**config.mk**
```make
export PLATFORM = asap7
export DESIGN_NAME = ser_out_scheduler
export DESIGN_NICKNAME = d
export VERILOG_FILES = /design/src/rtl/ser_sched_pkg.sv /design/src/rtl/ser_out_scheduler_rr_arbiter.sv /design/src/rtl/ser_out_scheduler.sv
export SDC_FILE = /design/constraint.sdc
export NUM_CORES = 1
export LEC_CHECK = 0
export BUFFER_PORTS_ARGS = -buffer_cell BUFx4_ASAP7_75t_R
export CAP_MARGIN = 20
export CORE_AREA = 1 1 14.9 15.1
export CORNER = WC
export CTS_BUF_LIST = BUFx2_ASAP7_75t_R BUFx4_ASAP7_75t_R BUFx8_ASAP7_75t_R
export CTS_CLUSTER_SIZE = 30
export DETAILED_ROUTE_END_ITERATION = 16
export DIE_AREA = 0 0 15.9 16.1
export PLACE_DENSITY = 0.85
export SYNTH_ARGS = -nofsm -noshare
export SYNTH_HDL_FRONTEND = slang
export SYNTH_SLANG_ARGS = --single-unit
```
**constraint.sdc**
```tcl
# times in ps, capacitances in fF
create_clock -name clk_div_4 -period 553 [get_ports clk_div_4]
set_input_delay 27.65 -clock clk_div_4 [delete_from_list [all_inputs] [get_ports clk_div_4]]
set_output_delay 27.65 -clock clk_div_4 [all_outputs]
set_load 2 [all_outputs]
```
**src/rtl/ser_sched_pkg.sv**
```systemverilog
// ser_sched_pkg: shared types and sizing helpers for the serial output scheduler.
//   state_e      - scheduler FSM states (IDLE, LOAD, SHIFT)
//   DEF_WORD_W   - default word width, equal to the serializer shift register
//   GAP_CYC_MAX  - largest supported idle gap between frames, in bit-times
//   cnt_width()  - SHIFT counter width for a given word width and gap
//   idx_width()  - queue index width for a given queue count
package ser_sched_pkg;

  typedef enum logic [1:0] {
    IDLE  = 2'd0,
    LOAD  = 2'd1,
    SHIFT = 2'd2
  } state_e;

  localparam int DEF_WORD_W  = 64;
  localparam int GAP_CYC_MAX = 15;

  // The counter never exceeds WORD_W-2+GAP_CYC, so clog2 of the frame period suffices.
  function automatic int cnt_width(input int word_w, input int gap_cyc);
    return $clog2(word_w + gap_cyc);
  endfunction

  function automatic int idx_width(input int num_q);
    return (num_q > 1) ? $clog2(num_q) : 1;
  endfunction

endpackage

```
**src/rtl/ser_out_scheduler_rr_arbiter.sv**
```systemverilog
// rr_arbiter: combinational round-robin pick among NUM_Q requesters.
//   req_i   [NUM_Q]  request vector
//   ptr_i   [IDX_W]  highest-priority index; priority rises from here with wrap
//   grant_o [NUM_Q]  one-hot winner (all zero when nothing requests)
//   idx_o   [IDX_W]  binary index of the winner (0 when nothing requests)
module rr_arbiter
  import ser_sched_pkg::*;
#(
  parameter int NUM_Q = 4,
  parameter int IDX_W = 2
) (
  input  logic [NUM_Q-1:0] req_i,
  input  logic [IDX_W-1:0] ptr_i,
  output logic [NUM_Q-1:0] grant_o,
  output logic [IDX_W-1:0] idx_o
);

  // Scan NUM_Q positions starting at the pointer; the first requester wins.
  always_comb begin
    int   pos;
    int   raw;
    logic found;
    logic hit;
    grant_o = '0;
    idx_o   = '0;
    found   = 1'b0;
    pos     = 0;
    raw     = 0;
    hit     = 1'b0;
    for (int i = 0; i < NUM_Q; i++) begin
      raw          = int'(ptr_i) + i;
      pos          = (raw >= NUM_Q) ? (raw - NUM_Q) : raw;
      hit          = !found && req_i[pos];
      grant_o[pos] = grant_o[pos] | hit;
      idx_o        = hit ? IDX_W'(pos) : idx_o;
      found        = found | hit;
    end
  end

endmodule

```
**src/rtl/ser_out_scheduler.sv**
```systemverilog
// ser_out_scheduler: shares one WORD_W-bit serial output path among NUM_Q queues.
// Picks a requester round-robin, pops it with a one-cycle grant, hands its word
// to the serializer with a one-cycle valid pulse, then waits out the frame.
//   clk_div_4        sole clock (rising edge)
//   reset            synchronous active-high reset
//   req [NUM_Q]      level requests, bit k = queue k has a head word
//   data_in          head words, queue k at [k*WORD_W +: WORD_W]
//   grant [NUM_Q]    one-hot pop strobe, high only in LOAD
//   data_out         word to serializer, held until the next LOAD
//   valid_data_out   one-cycle serializer load pulse, high only in LOAD
//   busy             high in LOAD and SHIFT
//   cur_q            index of the queue last granted
//   frames_sent      number of words issued, wraps at 16 bits
module ser_out_scheduler
  import ser_sched_pkg::*;
#(
  parameter int NUM_Q   = 4,
  parameter int WORD_W  = DEF_WORD_W,
  parameter int GAP_CYC = 0
) (
  input  logic                      clk_div_4,
  input  logic                      reset,
  input  logic [NUM_Q-1:0]          req,
  input  logic [NUM_Q*WORD_W-1:0]   data_in,
  output logic [NUM_Q-1:0]          grant,
  output logic [WORD_W-1:0]         data_out,
  output logic                      valid_data_out,
  output logic                      busy,
  output logic [$clog2(NUM_Q)-1:0]  cur_q,
  output logic [15:0]               frames_sent
);

  localparam int IDX_W = idx_width(NUM_Q);
  localparam int CNT_W = cnt_width(WORD_W, GAP_CYC);
  // SHIFT lasts WORD_W-1+GAP_CYC cycles, so the next LOAD lands one frame period later.
  localparam logic [CNT_W-1:0] LAST_CNT = CNT_W'(WORD_W - 2 + GAP_CYC);

  state_e             state_q;
  logic [CNT_W-1:0]   cnt_q;
  logic [IDX_W-1:0]   rr_ptr_q;
  logic [NUM_Q-1:0]   grant_q;
  logic [WORD_W-1:0]  data_q;
  logic               valid_q;
  logic               busy_q;
  logic [IDX_W-1:0]   cur_q_q;
  logic [15:0]        frames_q;

  logic [NUM_Q-1:0]   arb_grant;
  logic [IDX_W-1:0]   arb_idx;
  logic [WORD_W-1:0]  arb_word;
  logic               decide;
  logic               issue;

  rr_arbiter #(
    .NUM_Q (NUM_Q),
    .IDX_W (IDX_W)
  ) u_arb (
    .req_i   (req),
    .ptr_i   (rr_ptr_q),
    .grant_o (arb_grant),
    .idx_o   (arb_idx)
  );

  assign arb_word = data_in[int'(arb_idx)*WORD_W +: WORD_W];

  // req is only looked at in a decision cycle: any IDLE cycle or the last SHIFT cycle.
  always_comb begin
    decide = (state_q == IDLE) || ((state_q == SHIFT) && (cnt_q == LAST_CNT));
    issue  = decide && (|req);
  end

  // Scheduler FSM with all outputs registered; LOAD outputs are set on entry.
  always_ff @(posedge clk_div_4) begin
    if (reset) begin
      state_q  <= IDLE;
      cnt_q    <= '0;
      rr_ptr_q <= '0;
      grant_q  <= '0;
      data_q   <= '0;
      valid_q  <= 1'b0;
      busy_q   <= 1'b0;
      cur_q_q  <= '0;
      frames_q <= 16'd0;
    end else begin
      grant_q <= '0;
      valid_q <= 1'b0;
      if (issue) begin
        grant_q  <= arb_grant;
        valid_q  <= 1'b1;
        data_q   <= arb_word;
        cur_q_q  <= arb_idx;
        frames_q <= frames_q + 16'd1;
        rr_ptr_q <= (arb_idx == IDX_W'(NUM_Q - 1)) ? '0 : (arb_idx + IDX_W'(1));
      end
      case (state_q)
        IDLE: begin
          cnt_q   <= '0;
          state_q <= issue ? LOAD : IDLE;
          busy_q  <= issue;
        end
        LOAD: begin
          cnt_q   <= '0;
          state_q <= SHIFT;
          busy_q  <= 1'b1;
        end
        SHIFT: begin
          if (cnt_q == LAST_CNT) begin
            cnt_q   <= '0;
            state_q <= issue ? LOAD : IDLE;
            busy_q  <= issue;
          end else begin
            cnt_q   <= cnt_q + CNT_W'(1);
            state_q <= SHIFT;
            busy_q  <= 1'b1;
          end
        end
        default: begin
          cnt_q   <= '0;
          state_q <= IDLE;
          busy_q  <= 1'b0;
        end
      endcase
    end
  end

  assign grant          = grant_q;
  assign data_out       = data_q;
  assign valid_data_out = valid_q;
  assign busy           = busy_q;
  assign cur_q          = cur_q_q;
  assign frames_sent    = frames_q;

endmodule

```
==> results of run 1 <==
## per-layer routing
metal	vias up	wire length [µm]	global-route usage
M6	0	0	0
M1	3044	-	-
M3	699	1180	0.233
M5	0	222	0.0613
M2	4073	940	0.278
M4	209	426	0.0541
M7	-	0	0
## where the power goes
part / switching, mW / internal, mW
sequential: 0.0185 / 0.210
combinational: 0.112 / 0.155
clock: 0.0526 / 0.0332
## stage by stage
step                      cell area (µm²)  power, mW  hold WS (ps)
after global placement                120      0.501          77.3
after CTS                             122      0.582       0.00262
after floorplan                      85.0      0.405          30.5
final                                 122      0.582          9.38
after detailed placement              120      0.502          78.1
after global routing                  122      0.600          2.04
## flip-flops by register name, indices dropped and copies added, names as in the netlist
register,flops
state_q,2
busy,1
cnt_q,6
valid_data_out,1
frames_sent,16
cur_q,2
grant,4
rr_ptr_q,2
data_out,64
## logic make-up after synthesis
kind of cell    count (synthesis)  share of synthesized area
simple gates                  197                      0.208
buf+inv                       158                      0.108
compound gates                217                      0.332
flops                          98                      0.336
xor+xnor                        8                     0.0158
## cells in the final DEF (no fill, tap or decap), drive strengths merged
master,netlist,final
NOR2,68,68
AO221,2,2
OA211,4,4
AO222,64,64
OA22,1,1
XOR2,2,2
NOR3,1,1
OA31,1,1
AND2,82,82
NAND2,9,9
OR2,5,5
AOI21,3,3
INV,95,97
AND3,13,13
BUF,63,387
OR3,11,11
DFFHQN,98,98
OR5,3,3
OR4,5,5
AO21,69,69
OA21,1,1
OAI21,6,6
XNOR2,6,6
AOI211,1,1
AO22,65,65
## tightest hold or removal path, delay by kind of cell
kind | cells | cell delay (ps)
AO/OA/AOI/OAI | 2 | 71
buffers and inverters | 1 | 33
## worst paths after layout
| kind | startpoint | endpoint | cells past startpoint |
|---|---|---|---|
| worst max-delay path | cnt_q[1] | frames_sent[4] | 7 |
| worst min register to register | frames_sent[5] | frames_sent[5] | 1 |
| worst max register to register | cnt_q[1] | frames_sent[4] | 7 |
| worst min-delay path | data_in[152] | data_out[24] | 3 |
## what timing repair did
action / 4_1_cts / 5_1_grt
setup buffers: 0 / 0
hold endpoints to repair: 3 / 2
setup endpoints to repair: 0 / 0
hold buffers: 3 / 4
## area by class of cell
type / instances / area (µm²)
inverters: 95 / 4.16
fillers: 974 / 68.1
clock inverters: 2 / 0.160
well taps: 102 / 2.97
flip-flops and latches: 98 / 28.6
multi-input cells: 422 / 47.3
clock buffers: 13 / 1.31
repair buffers: 374 / 37.8
==> metrics.md, run 1 <==
| Metric | Value |
|---|---|
| Status | complete, no violations |
| Pre-CTS setup slack | 59.9 ps |
| Clock sink count | 98 |
| GRT overflow | 0 |
| Routed length per placed instance | 2.51 µm |
| Worst setup EP type | register |
| Largest net degree at the start of global routing | 67 |
| Most common cell in the netlist | DFFHQNx1 |
| Final WS setup | 58.4 ps |
| Vias/cell | 7.26 |
| CTS resizes | 0 |
| Peak Freq | 2.02 GHz |
| Core Region | 190 µm² |
| Slew Limit Fails | 0 |
| First-pass GRT wire length | 4060 µm |
| Top cells by area, synth | DFFHQNx1 (34%), AO222x2 (13%), AO22x1 (10%) |
| CTS tree | done |
| Finished Layout Cells | 1106 |
| Residual DRC count | 0 |
| I/O Buffers | 349 |
| Placed insts | 1084 |
| Finished Core Util | 0.642 |
| Synth top area share | 0.336 |
| Boundary Pins | 350 |
| CTS Buf Count | 9 |
| Cells after Synth | 678 |
| Post-Synthesis Net Count | 940 |
| Worst-path maximum fanout | 38 |
| CTS H-tree lvls | 3 |
| Number of max-cap violations | 0 |
| Drt pass-1 iters | 4 |
| Fin crit share | 0.894 |
| Setup tns final | 0 ps |
| CP max stage cell | DFFHQNx1 |
| Clock Tree Buf Depth | 2 |
| Final count of negative-setup-slack endpoints | 0 |
| Routability cong. | 0.583 |
| Clk Latency, worst-skew pair | 95 ps |
| Post-synthesis sequential area ratio | 0.336 |
| Initial core utilization | 0.447 |
| Synth cell types | 31 |
| Antenna fix cells | 0 |
| Worst-path clk slew | 43 ps |
| Leakage power | 1680 nW |
| Post-synth top area cell | DFFHQNx1 |
| GRT Total Usage | 0.127 |
| Mapped Area | 85.0 µm² |
| Remaining antenna violation count | 0 |
| Delay-heaviest family, CP | simple AND/OR/NAND/NOR gates |
| Fin crit period | 495 ps |
| RSZ-0062 raised after global routing | no |
| Net count, final | 1262 |
| Asr flop ratio synth | 0 |
| # rows | 51 |
| Synth Flop Type | DFFHQNx1 |
| Reg2reg setup slack | 58 ps |
| CP Data Required Time | 627 ps |
| Die ar. | 256 µm² |
| Leading cell types by count after synthesis | DFFHQNx1 (98), INVx1 (95), AND2x2 (80), AO21x1 (69), NOR2x1 (68) |
| Hpwl dp | 2120 µm |
| PD cells | 4760 nW/µm² |
| Syn_area_per_cell | 0.125 µm² |
| Vias in the first global route | 7478 |
| Crit Path Category | register to register |
| Worst-path cell chain | OR4x1 > OA31x2 > OR2x2 > BUFx5 > OR3x1 > NAND2x1 > AND3x1 |
| Max-slew headroom | 0.335 |
| Crit path buf inv count | 1 |
| CP max stage delay | 104 ps |
| Routed WL | 2770 µm |
| Worst IR Drop VDD | 1.52 mV |
| Worst EP arrival | 569 ps |
| Final Skew | 6.21 ps |
| Die width | 15.9 µm |
| Final Hold Fails | 0 |
| Seq cells post-synth | 98 |
| Starting DRT DRC Count | 247 |
| Die Span Y | 16.1 µm |
| Measured slew at the worst slew-check pin | 213 ps |
| Hold Path Class | input port to register |
| Layout cell share with drive strength beyond 1 | 0.552 |
| Clock root buffer master | BUFx4 |
| Startpoint types | register |
| Total number of vias | 8025 |
| Area delta synth->final | 43.8% |
| Ys Warns | 1 |
Note: power is estimated with default switching activity, not from simulation.
==> run 2, diff against run 1 <==
Settings changed: CORE_AREA 1 1 14.9 15.1 to 1 1 15.7 15.9, DIE_AREA 0 0 15.9 16.1 to 0 0 16.7 16.9, PLACE_DENSITY 0.85 to 0.78.
==> metrics.md, run 2 (synthesis results as in run 1) <==
| Metric | Value |
|---|---|
| GRT Total Usage | 0.115 (-0.0118) |
| Status | complete, no violations |
| Worst EP arrival | 599 ps (+30 ps) |
| Antenna fix cells | 0 (unchanged) |
| Die width | 16.7 µm (+5.0%) |
| Clock Tree Buf Depth | 2 (unchanged) |
| Psw | 185 µW (+1.1%) |
| Vias in the first global route | 7389 (-1.2%) |
| Post-CTS Hold Buffers | 4 (+1) |
| Commonest non-fill, non-tap cell in the layout | BUFx4 |
| CTS tree | done |
| Layout cell share with drive strength beyond 1 | 0.550 (-0.00179) |
| Die ar. | 282 µm² (+10%) |
| # rows | 54 (+5.9%) |
| Measured slew at the worst slew-check pin | 225 ps (+12.5 ps) |
| Hold Slack | 6.89 ps (-2.49 ps) |
| Routability cong. | 0.568 (-2.4%) |
| Remaining antenna violation count | 0 (unchanged) |
| Sw Share | 0.320 (+0.00595) |
| Core Region | 213 µm² (+12%) |
| Slew Limit Fails | 0 (unchanged) |
| Final count of negative-setup-slack endpoints | 0 (unchanged) |
| PD cells | 4730 nW/µm² (-0.70%) |
| Final Skew | 6.28 ps (+0.0662 ps) |
| Leakage power | 1680 nW (-0.10%) |
| Worst-path maximum fanout | 36 (-5.3%) |
| Comb pwr share | 0.461 (about the same) |
| Boundary Pins | 350 (unchanged) |
| GRT overflow | 0 (unchanged) |
| Worst setup EP type | register |
| CTS Buf Count | 9 (unchanged) |
| Net count, final | 1257 (-0.40%) |
| Setup tns final | 0 ps (unchanged) |
| Vias/cell | 7.17 (-1.2%) |
| Die Span Y | 16.9 µm (+5.0%) |
| I/O Buffers | 349 (unchanged) |
| Postcts setup bufs | 0 (unchanged) |
| Largest net degree at the start of global routing | 67 (unchanged) |
| Fin crit period | 506 ps (+10.9 ps) |
| Peak Freq | 1.98 GHz (-2.2%) |
| Worst IR Drop VDD | 1.39 mV (-8.0%) |
| Number of flip-flops under the largest register name | 64 (unchanged) |
| Max-slew headroom | 0.296 (-0.0389) |
| Initial core utilization | 0.399 (-0.0482) |
| Clock root buffer master | BUFx4 |
| Grt peak-use layer | M2 |
| Starting DRT DRC Count | 185 (-25%) |
| CTS resizes | 0 (unchanged) |
| Grt M2 use | 0.252 (-0.0267) |
| Hold Path Class | input port to register |
| Most frequent cells in the layout | BUFx4 (358), DFFHQNx1 (98), INVx1 (95) |
| Flop pwr share | 0.396 (+0.004) |
| Area delta synth->final | 43.6% |
| Drt pass-1 iters | 4 (unchanged) |
| Worst-path clk slew | 45 ps (+2 ps) |
| M3 Use GR | 0.201 (-0.0319) |
| FILL cells | 1099 (+13%) |
| Final Hold Fails | 0 (unchanged) |
| RSZ-0062 raised after global routing | no |
| Fin crit share | 0.914 (+0.0198) |
| Clock sink count | 98 (unchanged) |
| Hpwl dp | 2150 µm (+1.2%) |
| Total number of vias | 7944 (-1.0%) |
| CP Data Required Time | 646 ps (+19 ps) |
| Clk Latency, worst-skew pair | 97 ps (about the same) |
| Crit Path Category | register to register |
| Clock share of power | 0.143 (-0.004) |
| Routed WL | 2800 µm (+0.94%) |
| Startpoint types | register |
| Routed length per placed instance | 2.53 µm (+0.76%) |
| CTS H-tree lvls | 3 (unchanged) |
| First-pass GRT wire length | 4060 µm (about the same) |
| Residual DRC count | 0 (unchanged) |
| Total Power | 578 µW (-0.83%) |
| Internal Power | 391 µW (-1.7%) |
| Number of max-cap violations | 0 (unchanged) |
| M4 Use GR | 0.0502 (-0.00392) |
==> run 2: changes by cell type in the layout (fill, tap and decap cells not counted) <==
cell,change
BUFx2,-9
INVx2,+4
BUFx3,+2
BUFx8,-1
BUFx5,-3
BUFx6f,+3
==> run 2: cell type report <==
cell class	count	area (µm²)	area share
inverters	95	4.16	0.0340
multi-input cells	422	47.3	0.387
repair buffers	369	37.6	0.308
clock buffers	10	0.991	0.00812
well taps	108	3.15	0.0258
clock inverters	6	0.394	0.00322
flip-flops and latches	98	28.6	0.234
==> run 2: path summary, 6_finish.rpt <==
kind                  startpoint             end  slack (ps)  cells after the start
setup / recovery        cnt_q[1]    data_out[58]          47                      5
hold / removal      data_in[158]    data_out[30]           7                      3
setup reg to reg        cnt_q[1]    data_out[58]          47                      5
hold reg to reg   frames_sent[5]  frames_sent[5]          89                      1
==> run 2: power groups by stage <==
stage | combinational [mW] | sequential (mW) | clock, mW
after detailed placement | 0.267 | 0.235 | 0
final | 0.266 | 0.229 | 0.0826
after CTS | 0.268 | 0.229 | 0.0830
after floorplan | 0.172 | 0.233 | 0
after global routing | 0.278 | 0.230 | 0.0881
after global placement | 0.265 | 0.236 | 0
==> run 2: critical path, stage by stage, from the launching register on <==
cell and delay [ps]:
DFFHQNx1 105, OR4x1 70, OA31x2 51, OR2x2 63
BUFx2 99, AO222x2 97
==> run 2: through the flow <==
stage          instance area, µm²   util  worst slack [ps]  cells
4_1_cts                       122  0.572              54.2   1108
3_3_place_gp                  120  0.565              68.2   1088
3_5_place_dp                  120  0.565              61.2   1088
2_1_floorplan                85.0      -              94.3    678
6_report                      122  0.572              47.5   1108
5_1_grt                       122  0.572              38.4   1108
==> run 2: per-layer routing <==
layer,wire (µm),share of wire
M6,0,0
M4,351,0.13
M5,277,0.099
M2,1010,0.36
M3,1160,0.41
M7,0,0
==> run 3, diff against run 2 <==
Settings changed: ABC_AREA set to 1, CORE_AREA 1 1 15.7 15.9 to 1 1 18.6 18.8, DIE_AREA 0 0 16.7 16.9 to 0 0 19.6 19.8, PLACE_DENSITY 0.78 to 0.74.
==> metrics.md, run 3 <==
| Metric | Value |
|---|---|
| Post-Synthesis Net Count | 1296 (+38%) |
| Clock root buffer master | BUFx4 |
| CTS H-tree lvls | 3 (unchanged) |
| Most frequent cells in the layout | BUFx4 (358), BUFx2 (345), AOI21x1 (206) |
| PD cells | 8520 nW/µm² (+80%) |
| Die Span Y | 19.8 µm (+17%) |
| Number of flip-flops under the largest register name | 64 (unchanged) |
| Vias in the first global route | 12100 (+64%) |
| Synth cell types | 31 (unchanged) |
| Worst-path maximum fanout | 8 (-78%) |
| Final Hold Fails | 0 (unchanged) |
| Top cells by area, synth | DFFHQNx1 (23%), AOI21x1 (20%), AOI211x1 (9.3%) |
| Ys Warns | 1 (unchanged) |
| Number of max-cap violations | 0 (unchanged) |
| Fin crit share | 0.999 (+0.0852) |
| Starting DRT DRC Count | 171 (-7.6%) |
| CTS tree | done |
| Synth Flop Type | DFFHQNx1 |
| GRT overflow | 0 (unchanged) |
| Final instance area | 191 µm² (+56%) |
| RSZ-0062 raised after global routing | yes |
| Layout cell share with drive strength beyond 1 | 0.475 (-0.0753) |
| Die ar. | 388 µm² (+38%) |
| Area delta synth->final | 56.9% |
| Final Skew | 10.5 ps (+4.26 ps) |
| Core Region | 308 µm² (+44%) |
| Drt pass-1 iters | 4 (unchanged) |
| Most common cell in the netlist | AOI21x1 |
| Vias/cell | 6.72 (-6.3%) |
| CP Data Required Time | 633 ps (-13 ps) |
| Clock Tree Buf Depth | 2 (unchanged) |
| Pre-CTS setup slack | -37.4 ps (-98.7 ps) |
| Antenna fix cells | 0 (unchanged) |
| Commonest non-fill, non-tap cell in the layout | BUFx4 |
| I/O Buffers | 349 (unchanged) |
| Slew Limit Fails | 0 (unchanged) |
| Worst IR Drop VDD | 5.65 mV (+310%) |
| # rows | 65 (+20%) |
| Cell Area, Placed | 162 µm² (+35%) |
| Worst-path clk slew | 57 ps (+12 ps) |
| Post-synthesis sequential area ratio | 0.235 (-0.101) |
| Routability cong. | 0.589 (+3.6%) |
| Hpwl dp | 2820 µm (+31%) |
| Remaining antenna violation count | 0 (unchanged) |
| Routed WL | 4090 µm (+46%) |
| Boundary Pins | 350 (unchanged) |
| Final WS setup | 0.347 ps (-47.1 ps) |
| Leading cell types by count after synthesis | AOI21x1 (206), INVx1 (174), DFFHQNx1 (98), NOR2x1 (91), OAI21x1 (77) |
| Mapped Area | 122 µm² (+43%) |
| CTS Buf Count | 9 (unchanged) |
| Status | complete, no violations |
| Largest net degree at the start of global routing | 40 (-40%) |
| Fin crit period | 553 ps (+47.1 ps) |
| Synth top area share | 0.235 (-0.101) |
| Clock sink count | 98 (unchanged) |
| Peak Freq | 1.81 GHz (-8.5%) |
| Syn_area_per_cell | 0.118 µm² (-6.2%) |
| Worst EP arrival | 633 ps (+34 ps) |
| Clk Latency, worst-skew pair | 105 ps (+8 ps) |
| Leakage power | 2340 nW (+39%) |
| Hold Path Class | input port to register |
| Final count of negative-setup-slack endpoints | 0 (unchanged) |
| Seq cells post-synth | 98 (unchanged) |
| Max-slew headroom | 0.424 (+0.128) |
| Asr flop ratio synth | 0 (unchanged) |
| Residual DRC count | 0 (unchanged) |
| First-pass GRT wire length | 6240 µm (+54%) |
| GRT Total Usage | 0.126 (+0.0109) |
| Net count, final | 1974 (+57%) |
| Die width | 19.6 µm (+17%) |
| Initial core utilization | 0.395 (-0.00351) |
| Worst setup EP type | register |
| Crit Path Category | register to register |
| Total number of vias | 12400 (+56%) |
| Cells after Synth | 1034 (+53%) |
| Routed length per placed instance | 2.21 µm (-12%) |
| Measured slew at the worst slew-check pin | 184 ps (-41.0 ps) |
| Startpoint types | register |
| FILL cells | 1439 (+31%) |
| Post-synth top area cell | DFFHQNx1 |
## run 3: changes by cell type after synthesis, sizes merged, moves of 12 or more
| cell | previous run | this run |
|---|---|---|
| AOI21 | 3 | 206 |
| OAI21 | 6 | 77 |
| BUF | 63 | 91 |
| NAND2 | 9 | 31 |
| AO22 | 65 | 0 |
| AO222 | 64 | 0 |
| NAND3 | 0 | 64 |
| OA21 | 1 | 13 |
| NOR2 | 68 | 93 |
| INV | 95 | 176 |
| AND2 | 82 | 8 |
| AOI211 | 1 | 65 |
## run 3: what timing repair did
action,CTS,global route
hold buffers,305,10
gates cloned,0,2
resized for setup,21,32
hold endpoints to repair,67,10
pin swaps,2,2
setup buffers,6,7
setup endpoints to repair,65,65
## run 3: worst max-delay path, stage by stage (launching register included)
cell	delay [ps]
DFFHQNx1	97
BUFx6f	41
XOR2x2	56
BUFx6f	29
OAI21x1	25
BUFx2	38
OAI21x1	21
AOI21x1	31
BUFx3	41
AOI21x1	29
BUFx6f	42
BUFx6f	38
AOI21x1	19
AOI21x1	19
## run 3: report_power, final
| group | total (mW) | internal (mW) | switching (mW) |
|---|---|---|---|
| logic | 1.24 | 0.522 | 0.717 |
| clock network | 0.106 | 0.0329 | 0.0733 |
| registers | 0.280 | 0.253 | 0.0269 |
## run 3: cells by family (layout without fill, tap and decap cells)
kind of cell    after synthesis  after routing  synth area share
xor+xnor                      4              4           0.00527
flops                        98             98             0.235
buf+inv                     267            950             0.122
compound gates              442            442             0.435
simple gates                223            223             0.202
## run 3: path summary, 6_finish.rpt
path,cells after the start,from,slack [ps],to
max,13,rr_ptr_q[0],0.3,data_out[54]
min,5,data_in[64],3,data_out[0]
max reg2reg,13,rr_ptr_q[0],0.3,data_out[54]
min reg2reg,1,frames_sent[13],86,frames_sent[13]
## run 3: through the flow
step	std cells	power (mW)	hold WS (ps)	util	setup TNS [ps]
2_1_floorplan	1034	1.15	41.5	-	0
3_3_place_gp	1501	1.42	80.0	0.527	-897
3_5_place_dp	1501	1.43	80.7	0.527	-1542
4_1_cts	1828	1.59	-0.400	0.612	-31.8
5_1_grt	1847	1.69	0.118	0.620	-970
6_report	1847	1.63	2.95	0.620	0
## run 3: layout make-up
class                      count  area [µm²]  area share
inverter                     176        7.86      0.0412
timing repair buffer         758        69.5       0.364
tap                          130        3.79      0.0199
sequential                    98        28.6       0.150
clock inverter                 7        1.85     0.00970
clock buffer                   9       0.919     0.00481
multi-input combinational    669        78.5       0.411
## run 3: per-layer routing
metal / global-route usage / routed length (µm) / vias to the layer above
M1: - / - / 4806
M2: 0.274 / 1410 / 6442
M6: 0 / 0 / 0
M5: 0.0391 / 245 / 0
M4: 0.0403 / 475 / 202
M7: 0 / 0 / -
M3: 0.258 / 1960 / 955
